**config.mk**
```make
export PLATFORM = asap7
export DESIGN_NAME = dsp_rdata_channel
export DESIGN_NICKNAME = d
export VERILOG_FILES = /design/src/rtl/dsp_rdata_channel.sv
export SDC_FILE = /design/constraint.sdc
export NUM_CORES = 1
export LEC_CHECK = 0
export BUFFER_PORTS_ARGS = -buffer_cell BUFx4_ASAP7_75t_R
export CAP_MARGIN = 20
export CORE_MARGIN = 2
export CORE_UTILIZATION = 52
export CORNER = TC
export CTS_CLUSTER_SIZE = 16
export DETAILED_ROUTE_END_ITERATION = 8
export GPL_TIMING_DRIVEN = 0
export PLACE_DENSITY_LB_ADDON = 0.05
export SLEW_MARGIN = 30
export SYNTH_ARGS = -nofsm -noshare
export SYNTH_HDL_FRONTEND = slang
export SYNTH_SLANG_ARGS = --single-unit
```
**constraint.sdc**
```tcl
# times in ps, capacitances in fF
create_clock -name ACLK_i -period 490 [get_ports ACLK_i]
set_clock_uncertainty 5 [all_clocks]
set_input_delay 98 -clock ACLK_i [delete_from_list [all_inputs] [get_ports ACLK_i]]
set_output_delay 98 -clock ACLK_i [all_outputs]
set_load 2 [all_outputs]
```
**src/rtl/dsp_rdata_channel.sv**
```systemverilog
// AXI4 read-data return path: steers R beats from slave-arbitration ports to the
// master in AR-acceptance order, generating RLAST from a local beat count.
module dsp_rdata_channel #(
    parameter int SLV_AMT          = 2,
    parameter int OUTSTANDING_AMT  = 8,
    parameter int DATA_WIDTH       = 32,
    parameter int TRANS_MST_ID_W   = 5,
    parameter int TRANS_DATA_LEN_W = 3,
    parameter int TRANS_RESP_W     = 2,
    parameter int SLV_ID_W         = $clog2(SLV_AMT)
) (
    input  logic                               ACLK_i,
    input  logic                               ARESET_i,
    input  logic                               ord_push_i,
    input  logic [SLV_ID_W-1:0]                ord_slv_id_i,
    input  logic [TRANS_DATA_LEN_W-1:0]        ord_len_i,
    output logic                               ord_full_o,
    output logic                               ord_empty_o,
    input  logic [TRANS_MST_ID_W*SLV_AMT-1:0]  sa_RID_i,
    input  logic [DATA_WIDTH*SLV_AMT-1:0]      sa_RDATA_i,
    input  logic [TRANS_RESP_W*SLV_AMT-1:0]    sa_RRESP_i,
    input  logic [SLV_AMT-1:0]                 sa_RLAST_i,
    input  logic [SLV_AMT-1:0]                 sa_RVALID_i,
    output logic [SLV_AMT-1:0]                 sa_RREADY_o,
    output logic [TRANS_MST_ID_W-1:0]          m_RID_o,
    output logic [DATA_WIDTH-1:0]              m_RDATA_o,
    output logic [TRANS_RESP_W-1:0]            m_RRESP_o,
    output logic                               m_RLAST_o,
    output logic                               m_RVALID_o,
    input  logic                               m_RREADY_i,
    output logic                               last_err_o
);

    localparam int PTR_W = $clog2(OUTSTANDING_AMT);

    logic [PTR_W:0]                wr_ptr;
    logic [PTR_W:0]                rd_ptr;
    logic [SLV_ID_W-1:0]           ord_slv_mem [OUTSTANDING_AMT];
    logic [TRANS_DATA_LEN_W-1:0]   ord_len_mem [OUTSTANDING_AMT];

    logic [SLV_ID_W-1:0]           head_slv;
    logic [TRANS_DATA_LEN_W-1:0]   head_len;
    logic [TRANS_DATA_LEN_W-1:0]   beat_cnt;

    logic fifo_full;
    logic fifo_empty;
    logic push_ok;
    logic handshake;
    logic local_last;
    logic pop;
    logic head_rlast;
    logic last_err_q;

    assign fifo_full  = (wr_ptr[PTR_W] != rd_ptr[PTR_W]) &&
                        (wr_ptr[PTR_W-1:0] == rd_ptr[PTR_W-1:0]);
    assign fifo_empty = (wr_ptr == rd_ptr);
    // A push while full is dropped even if a pop frees a slot on the same edge.
    assign push_ok    = ord_push_i & ~fifo_full;

    assign head_slv   = ord_slv_mem[rd_ptr[PTR_W-1:0]];
    assign head_len   = ord_len_mem[rd_ptr[PTR_W-1:0]];

    assign ord_full_o  = fifo_full;
    assign ord_empty_o = fifo_empty;

    always_comb begin
        m_RID_o     = '0;
        m_RDATA_o   = '0;
        m_RRESP_o   = '0;
        m_RVALID_o  = 1'b0;
        sa_RREADY_o = '0;
        head_rlast  = 1'b0;
        if (!fifo_empty) begin
            for (int unsigned k = 0; k < SLV_AMT; k++) begin
                if (SLV_ID_W'(k) == head_slv) begin
                    m_RID_o        = sa_RID_i[k*TRANS_MST_ID_W +: TRANS_MST_ID_W];
                    m_RDATA_o      = sa_RDATA_i[k*DATA_WIDTH +: DATA_WIDTH];
                    m_RRESP_o      = sa_RRESP_i[k*TRANS_RESP_W +: TRANS_RESP_W];
                    m_RVALID_o     = sa_RVALID_i[k];
                    head_rlast     = sa_RLAST_i[k];
                    sa_RREADY_o[k] = m_RREADY_i;
                end
            end
        end
    end

    assign handshake  = m_RVALID_o & m_RREADY_i;
    assign local_last = (beat_cnt == head_len);
    assign pop        = handshake & local_last;
    assign m_RLAST_o  = m_RVALID_o & local_last;
    assign last_err_o = last_err_q;

    always_ff @(posedge ACLK_i) begin
        if (push_ok) begin
            ord_slv_mem[wr_ptr[PTR_W-1:0]] <= ord_slv_id_i;
            ord_len_mem[wr_ptr[PTR_W-1:0]] <= ord_len_i;
        end
    end

    always_ff @(posedge ACLK_i) begin
        if (ARESET_i) begin
            wr_ptr     <= '0;
            rd_ptr     <= '0;
            beat_cnt   <= '0;
            last_err_q <= 1'b0;
        end else begin
            if (push_ok)
                wr_ptr <= wr_ptr + (PTR_W+1)'(1);
            if (pop)
                rd_ptr <= rd_ptr + (PTR_W+1)'(1);
            if (handshake)
                beat_cnt <= pop ? '0 : beat_cnt + TRANS_DATA_LEN_W'(1);
            // Slave RLAST is only audited; the local count alone drives the pop.
            last_err_q <= handshake & (head_rlast != local_last);
        end
    end

endmodule

```
# Word-level counts from Yosys, hierarchy flattened
# Memory sizes are Yosys's and may differ from the RTL's. A register that Yosys moved wholly into a read port is not among the register bits.
# Cells that the tools add are included.
# W data, S select, Z words.
dict set report classes {
  n_bitwise 6
  eq_ne 5
  n_mux 20
  add_sub_neg 3
  n_reduce_logical 1
}
# cell count
set ops {}
lappend ops {{$mux W32} 2}
lappend ops {{$mux W3} 5}
lappend ops {{$mux W5} 2}
lappend ops {{$add A4 B1 Y4 const B} 2}
lappend ops {{$mux W1} 8}
lappend ops {{$eq A3 B3 Y1} 2}
lappend ops {{$mux W2} 3}
lappend ops {{$and A1 B1 Y1} 5}
lappend ops {{$eq A4 B4 Y1} 1}
lappend ops {{$add A3 B1 Y3 const B} 1}
lappend ops {{$ne A1 B1 Y1} 2}
lappend ops {{$logic_and A1 B1 Y1} 1}
lappend ops {{$not A1 Y1} 1}
dict set report word_totals {
  in_bits 90
  register_bits 12
  memories 2
  output_inout_bits 46
  ram_bits 32
}
# name words word_bits read_ports rd_ports_with_merged_regs wr line_no
set memory_table {}
lappend memory_table {ord_len_mem 8 3 1 1 1 39} ;# logic [TRANS_DATA_LEN_W-1:0] ord_len_mem [OUTSTANDING_AMT];
lappend memory_table {ord_slv_mem 8 1 1 1 1 38} ;# logic [SLV_ID_W-1:0] ord_slv_mem [OUTSTANDING_AMT];

# Logic depth before layout (Yosys ltp)
# Gate-level depths: netlist (run 1).
dict set report depth {
  ltp_word 6
  mapped_depth 9
}

# Worst setup path before layout (run 1)
# No wires, ideal clock.
dict set report synth_path {
  kind {reg-to-output}
  startpoint {register with a tool-made name}
  endpoint {output m_RDATA_o[25]}
  path_stages_with_launch 9
  t_arrival_ps 284.9
  required_time_ps 387.0
  setup_slack_ps 102.1
  cell_sequence {DFFHQNx1 > BUFx6f > NAND2x1 > OA211x2 > OR3x1 > BUFx2 > BUFx2 > AND3x1 > OA21x2}
}
# item line_no
set synth_lines {}
lappend synth_lines {{end, declared} 26} ;# output logic [DATA_WIDTH-1:0] m_RDATA_o,

==> results of run 1 <==
## state kept, by name, indices dropped and copies added (netlist names), named ones only
register     flops
ord_len_mem     24
wr_ptr           4
last_err_o       1
beat_cnt         3
rd_ptr           4
ord_slv_mem      8
## synth_stat cells, drive strengths merged
cell type,n
OR4,4
XNOR2,4
DFFHQN,47
AOI211,1
INV,26
OR3,15
AND2,47
OAI22,2
NOR2,1
AND4,1
OA21,75
AO211,2
NOR3,5
OAI21,5
OR2,3
OR5,1
AO21,11
AO31,3
AND3,47
BUF,33
NAND2,51
AOI21,5
XOR2,7
OA211,14
## logic make-up (layout without fill, tap and decap cells)
group           count (synthesis)  in the layout  synth area share [%]
flops                          47             47                  28.3
compound gates                118            118                  27.0
simple gates                  175            175                  32.9
xor+xnor                       11             11                  3.67
buf+inv                        59            206                  8.16
## power by group through the flow
stage,registers (mW),logic [mW],clock network [mW]
finish,0.152,0.196,0.0599
detailed placement,0.157,0.192,0
floorplan,0.156,0.135,0
CTS,0.152,0.193,0.0603
global placement,0.157,0.190,0
global route,0.153,0.204,0.0633
## worst paths after layout
path / slack (ps) / cells after the start / endpoint / start
max: 15 / 8 / m_RDATA_o[23] / register
max reg2reg: 146 / 10 / register / register
min reg2reg: 57 / 1 / register / rd_ptr[1]
min: 57 / 1 / register / rd_ptr[1]
## through the flow
stage	instances	power, mW	area [sq um]
2_1_floorplan	410	0.291	48.4
3_3_place_gp	615	0.348	64.2
3_5_place_dp	615	0.349	64.2
4_1_cts	624	0.406	65.2
5_1_grt	627	0.421	65.8
6_report	627	0.408	65.8
## final cells by class
cell class	instances	area (sq um)	share of cell area, %
multi-input cells	304	30.9	46.9
repair buffers	140	14.2	21.6
flip-flops and latches	47	13.7	20.8
plain buffers	32	3.06	4.65
well taps	70	2.04	3.10
inverters	26	1.15	1.75
clock buffers	7	0.685	1.04
clock inverters	1	0.0729	0.111
## routing by layer
layer  routed length (um)  track usage, %  up-vias
M7                      0               0        -
M3                    536            14.8      271
M5                     47            1.91        0
M4                    182            3.33       55
M2                    532            20.0     2173
M1                      -               -     1680
M6                      0               0        0
## timing repair
action                                  4_1_cts  5_1_grt
pin swaps                                     0        4
endpoints found under the setup margin       38       39
resized for setup                             8        9
hold buffers                                  0        0
setup buffers                                 1        4
==> flow_summary.toml, run 1 <==
[finish]
layout_common_cells = "135 x BUFx4, 75 x OA21x2, 48 x NAND2x1, 47 x AND2x2, 47 x DFFHQNx1"
final_nets = 646
syn_to_final_growth_pct = 35.9
final_common_cell = "BUFx4"
utilization_pct = 72.8
num_antenna_cells = 0
drive_above_1_share_pct = 61.6
fill_cells = 522

[timing]
timing.final.ws_setup_ps = 15.4
fmax_mhz = 2110
holdWs_ps = 57.1
fin_setup_tns_ps = 0
setup_violations = 0
finalMaxSlewViolations = 0
rsz0062_at_grt = "no"
worst_pin_slew_ps = 63.7
hold_viol_final = 0
min_period_ps = 475
fin_crit_sh_pct = 96.9
relSlewSlack_pct = 80.1

[pwr]
powerDensity_nw_per_um2 = 6200
net-switching-power_mw = 0.125
p_sw_share_pct = 30.7
p_clk_share_pct = 14.7
irDropWorstVdd_mv = 2.21
p_comb_share_pct = 48.0
intPower_mw = 0.282
p_seq_share_pct = 37.3
p_leak_nw = 68.0

[synthesis]
ys_ff_latch = 47
yosysTopAreaCell = "DFFHQNx1"
syn-num-nets = 500
syn_area_sq_um = 48.4
synth-seq-area-share_pct = 28.3
yosysUniqueCellTypes = 30
avgSynthCellArea_sq_um = 0.118
synth_top_area_share_pct = 28.3
netlist_instances = 410
synth_warnings = 1
synthTopCellsByArea = "DFFHQNx1 28%, OA21x2 16%, NAND2x1 8.9%, AND2x2 8.5%, AND3x1 8.1%"

[clocking]
clk_latency_ps = 57
clk_pin_slew_ps = 42
clock-sinks = 47
cts_tree = "built"
cts_root_buffer = "BUFx2"
cts_made_buffers = 5
clk_path_buf_depth = 2
cts_max_level = 2

[grt]
grt_start_max_net_pins = 15
grt_pass1_vias = 3581
grt_pass1_wl_mm = 1.95
track_usage_pct = 8.20
gr-total-overflow = 0

[drt]
drc = 0
via_per_inst = 6.67
wl_mm = 1.30
drtIter0Drc = 65
via_count = 4179
antenna_left = 0
post_drt_wl_per_cell_um = 2.07
first_pass_iters = 2

[critical_path]
cp_top_family = "simple AND/OR/NAND/NOR gates"
critPathSlowestCell = "DFFHQNx1"
worstPathCellList = "BUFx3 -> OA211x2 -> OR3x2 -> NAND2x2 -> BUFx3 -> AND2x2 -> OA21x2 -> BUFx4"
cpPeakStageDelay_ps = 64
crit_required_ps = 387
cpMostUsedCell = "BUFx3"
worstPathMaxFanout = 10
critical_path_class = "register to output port"
crit_path_end_kind = "output port"
critPathBufInv = 3
start_kind = "register"
cp.arrival_ps = 372

[placement]
place.gp.congestion = 0.572
dp_hpwl_mm = 1.07
io_buffers = 135
dp_worst_setup_slack_ps = 56.7

[floorplan]
coreArea_sq_um = 90.3
die_area_sq_um = 186
initial_utilization_pct = 53.6
die_w_um = 13.6
core.rowCount = 35
ios = 136
dieHeight_um = 13.6

[run]
drv_cap = 0

[status]
status = "finished, final reports clean"

[hold_path]
hold_class = "register to register"
(Power assumes the default switching activity.)
==> run 2, diff against run 1 <==
- CORE_ASPECT_RATIO: unset -> 1.2
- CTS_CLUSTER_DIAMETER: unset -> 20
==> run 2 against run 1 <==
Combinational power is essentially flat. Critical path type unchanged. First-iteration DRC count fell by 1.5%. Wire length is 0.69% lower. Global-route usage fell by 0.16 points. Sequential power hardly changed. Via count decreased by 1.2%. Critical endpoint is now m_RLAST_o. Die area grew 0.17%. Setup slack got worse by 3.7 ps. Register-to-register slack worse by 4 ps.
==> flow_summary.toml, run 2 (synthesis gave the netlist of run 1 again) <==
[critical_path]
crit_required_ps = 387
critical_path_class = "register to output port"
crit_path_end_kind = "output port"
reg2reg_slack_ps = 141
cp.arrival_ps = 375
worstPathMaxFanout = 10
rr_worst_depth = 10
start_kind = "register"

[timing]
finalMaxSlewViolations = 0
fin_setup_tns_ps = 0
fmax_mhz = 2090
fin_crit_sh_pct = 97.6
hold_viol_final = 0
min_period_ps = 478
setup_violations = 0
worst_pin_slew_ps = 72.4
relSlewSlack_pct = 77.4

[pwr]
intPower_mw = 0.295
irDropWorstVdd_mv = 2.51
p_seq_share_pct = 35.9
net-switching-power_mw = 0.128
p_sw_share_pct = 30.3
p_comb_share_pct = 46.4
p_clk_share_pct = 17.7
powerDensity_nw_per_um2 = 6340
p_leak_nw = 70.1

[drt]
antenna_left = 0
via_count = 4129
first_pass_iters = 4
drc = 0
post_drt_wl_per_cell_um = 2.02
wl_m4_um = 158
drtIter0Drc = 64
wl_mm = 1.29
via_per_inst = 6.46
wl_m2_um = 502
wl_m3_um = 578

[placement]
io_buffers = 135
dp_hpwl_mm = 1.08
post_dp_cell_area_sq_um = 64.4
place.gp.congestion = 0.571

[floorplan]
coreArea_sq_um = 89.8
core.rowCount = 38
die_w_um = 12.8
dieHeight_um = 14.6
initial_utilization_pct = 53.9
die_area_sq_um = 187
ios = 136

[finish]
drive_above_1_share_pct = 62.0
design_area_sq_um = 66.9
final_common_cell = "BUFx4"
syn_to_final_growth_pct = 38.1
final_nets = 652
layout_common_cells = "135 x BUFx4, 75 x OA21x2, 48 x NAND2x1, 47 x AND2x2, 47 x DFFHQNx1"
num_antenna_cells = 0
utilization_pct = 74.5
largest_reg_flops = 24

[hold_path]
hold_class = "register to register"
hold_path_depth = 2

[clocking]
clock-sinks = 47
cts_max_level = 2
clk_path_buf_depth = 2
cts_root_buffer = "BUFx2"
cts_tree = "built"
clk_latency_ps = 59
cts_made_buffers = 5
clk_pin_slew_ps = 45

[status]
status = "finished, final reports clean"

[grt]
grt_pass1_wl_mm = 1.95
gr-total-overflow = 0
track_usage_pct = 8.04
grt_start_max_net_pins = 16
grt_pass1_vias = 3716

[run]
drv_cap = 0
-- run 2: cell count changes in the layout (fill, tap and decap cells not counted), sizes merged --
cell / change
BUF: +6
-- run 2: per-stage QoR --
step / cells / total power, mW / hold WS [ps] / worst slack [ps]
2_1_floorplan: 410 / 0.291 / 57.6 / 102
3_3_place_gp: 621 / 0.347 / 60.5 / 57.2
3_5_place_dp: 621 / 0.349 / 60.2 / 55.3
4_1_cts: 632 / 0.421 / 58.6 / 2.21
5_1_grt: 639 / 0.437 / 56.3 / -1.67
6_report: 639 / 0.424 / 58.5 / 11.6
-- run 2: per-layer routing --
metal	vias to the layer above	global-route usage (%)	share of wire (%)
M6	0	0	0
M7	-	0	0
M2	2099	17.7	39
M3	284	15.7	45
M5	0	2.30	4.0
M4	54	3.35	12
M1	1692	-	-
-- run 2: what timing repair did --
item	CTS	global route
gates resized for setup	9	12
pin swaps	2	4
setup buffers	3	7
endpoints found under the setup margin	38	39
hold buffers	0	0
-- run 2: area by class of cell --
class | count | area [sq um]
Multi-Input combinational cell | 304 | 30.9
Fill cell | 490 | 22.9
Clock buffer | 7 | 0.919
Sequential cell | 47 | 13.7
Tap cell | 76 | 2.22
Clock inverter | 1 | 0.102
Buffer | 33 | 3.21
Timing Repair Buffer | 145 | 14.7
Inverter | 26 | 1.15
-- run 2: power by group through the flow --
stage          logic (mW)  clock network [mW]  registers (mW)
4_1_cts             0.193              0.0752           0.152
5_1_grt             0.205              0.0791           0.153
6_report            0.197              0.0750           0.152
3_5_place_dp        0.191                   0           0.158
2_1_floorplan       0.135                   0           0.156
3_3_place_gp        0.190                   0           0.158
-- run 2: final timing paths --
path / startpoint / endpoint
hold reg to reg: ord_len_mem[7][2] / ord_len_mem[7][2]
setup reg to reg: register / rd_ptr[0]
setup / recovery: register / m_RLAST_o
hold / removal: ord_len_mem[7][2] / ord_len_mem[7][2]
-- run 2: worst max-delay path, stage by stage (launching register included) --
cell	delay, ps
DFFHQNx1	69
BUFx3	27
BUFx6f	21
NAND2x1	8
OA211x2	35
OA21x2	27
OA21x2	27
AOI211x1	38
AND3x1	36
BUFx4	26
==> run 3, diff against run 2 <==
- CORE_UTILIZATION: 52 -> 47
- clock period: 490 -> 405 ps (I/O delays scaled with it)
==> run 3 against run 2 <==
The flow now finishes with violations (setup timing). Final cell count is 1.3% higher. Die area rose by 7.5%. Non-clock buffer count up 5. First-iteration DRC count grew 42%. Register-to-register slack worse by 80 ps. Sequential cell count did not move. Design area increased by 1.7%. Sequential power increased by 22%. Sequential share of layout area decreased by 0.32 points. Clock power grew 5.3%. Global-route usage down 0.11 points. Largest cell class unchanged.
==> flow_summary.toml, run 3 (synthesis gave the netlist of run 1 again) <==
[finish]
final_common_cell = "BUFx4"
seq_area_sq_um = 13.7
design_area_sq_um = 68.0
multi_input_area_sq_um = 30.9
num_antenna_cells = 0
largest_reg_flops = 24
drive_above_1_share_pct = 62.4
layout_common_cells = "130 x BUFx4, 75 x OA21x2, 48 x NAND2x1, 46 x AND2x2, 46 x DFFHQNx1"
fin_cells = 647
fill_cells = 553
final_nets = 657
syn_to_final_growth_pct = 40.4

[status]
status = "finished, violations left"
violations = "setup timing"

[placement]
placed_cells = 625
io_buffers = 135
post_dp_cell_area_sq_um = 64.5
dp_hpwl_mm = 1.10
place.gp.congestion = 0.562

[timing]
fin_setup_tns_ps = -1649
relSlewSlack_pct = 80.8
hold_viol_final = 0
min_period_ps = 449
finalMaxSlewViolations = 0
rsz0062_at_grt = "yes"
holdWs_ps = 51.6
worst_pin_slew_ps = 61.4
setup_violations = 43
fmax_mhz = 2230
timing.final.ws_setup_ps = -44.2
fin_crit_sh_pct = 111

[pwr]
p_seq_share_pct = 35.9
p_sw_share_pct = 29.7
p_leak_nw = 72.1
powerDensity_nw_per_um2 = 7560
p_clk_share_pct = 15.4
irDropWorstVdd_mv = 2.41
intPower_mw = 0.361
p_comb_share_pct = 48.7
total_power_mw = 0.514
net-switching-power_mw = 0.153

[grt]
grt_pass1_wl_mm = 2.06
track_usage_pct = 7.93
busiest_layer = "M2"
use_m4_pct = 3.32
m2_usage_pct = 17.8
use_m3_pct = 15.3
gr-total-overflow = 0
grt_pass1_vias = 3841
grt_start_max_net_pins = 14

[clocking]
cts_tree = "built"
clock-sinks = 47
clk_latency_ps = 57
clk_pin_slew_ps = 26
clk_path_buf_depth = 2
cts_root_buffer = "BUFx4"
cts_max_level = 2
cts_made_buffers = 5

[drt]
via_per_inst = 6.45
wl_mm = 1.35
via_count = 4175
drc = 0
antenna_left = 0
post_drt_wl_per_cell_um = 2.09
drtIter0Drc = 91
first_pass_iters = 3

[floorplan]
coreArea_sq_um = 99.1
ios = 136
die_area_sq_um = 201
die_w_um = 13.3
core.rowCount = 40
dieHeight_um = 15.1
initial_utilization_pct = 48.8

[critical_path]
crit_path_end_kind = "output port"
rr_worst_depth = 10
reg2reg_to = "rd_ptr[1]"
cp.arrival_ps = 363
start_kind = "register"
reg2reg_slack_ps = 61
crit_required_ps = 319
worstPathMaxFanout = 10
critical_path_class = "register to output port"

[hold_path]
worstHoldEndpoint = "rd_ptr[3]"
hold_path_depth = 3
hold_class = "input pin to register"
min-delay-start = "ARESET_i"

[run]
drv_cap = 0
[run 3: power by group through the flow]
stage | Clock [mW] | Combinational [mW] | Sequential, mW
floorplan | 0 | 0.163 | 0.189
global placement | 0 | 0.231 | 0.190
detailed placement | 0 | 0.233 | 0.191
CTS | 0.0802 | 0.248 | 0.185
global route | 0.0842 | 0.260 | 0.186
finish | 0.0790 | 0.250 | 0.185
[run 3: repair_timing]
| action | in CTS | in global routing |
|---|---|---|
| setup buffers | 11 | 3 |
| pin swaps | 7 | 4 |
| hold buffers | 0 | 0 |
| endpoints found under the setup margin | 43 | 43 |
| resized for setup | 47 | 6 |
| cloned | 2 | 0 |
[run 3: cell type report]
type,count,area share (%)
repair buffers,150,22.8
plain buffers,33,5.19
well taps,80,3.43
multi-input cells,304,45.5
clock buffers,7,1.22
flip-flops and latches,47,20.2
inverters,26,1.69
[run 3: worst max-delay path: stages, from the launching register on]
cell,delay (ps)
DFFHQNx1,65
BUFx6f,25
NAND2x1,8
OA211x2,39
OR3x2,45
BUFx3,25
BUFx3,25
AND3x1,20
OA21x2,22
BUFx4,27
[run 3: per-layer routing]
metal	vias up	wire length, um
M7	-	0
M2	2135	532
M4	51	167
M1	1701	-
M6	0	0
M3	288	602
M5	0	50
[run 3: metrics by stage]
step	setup WS (ps)	util (%)
5_1_grt	-55.1	68.6
3_5_place_dp	-12.6	65.1
3_3_place_gp	-12.6	65.1
2_1_floorplan	34.1	-
4_1_cts	-48.8	68.2
6_report	-44.2	68.6
[run 3: worst max path at each step]
stage          startpoint             to  slack, ps
2_1_floorplan    register  m_RDATA_o[25]         34
3_3_place_gp     register     m_RID_o[2]        -13
3_5_place_dp     register     m_RID_o[0]        -13
4_1_cts          register  m_RDATA_o[16]        -49
5_1_grt          register  m_RDATA_o[12]        -55
6_report         register   m_RDATA_o[7]        -44
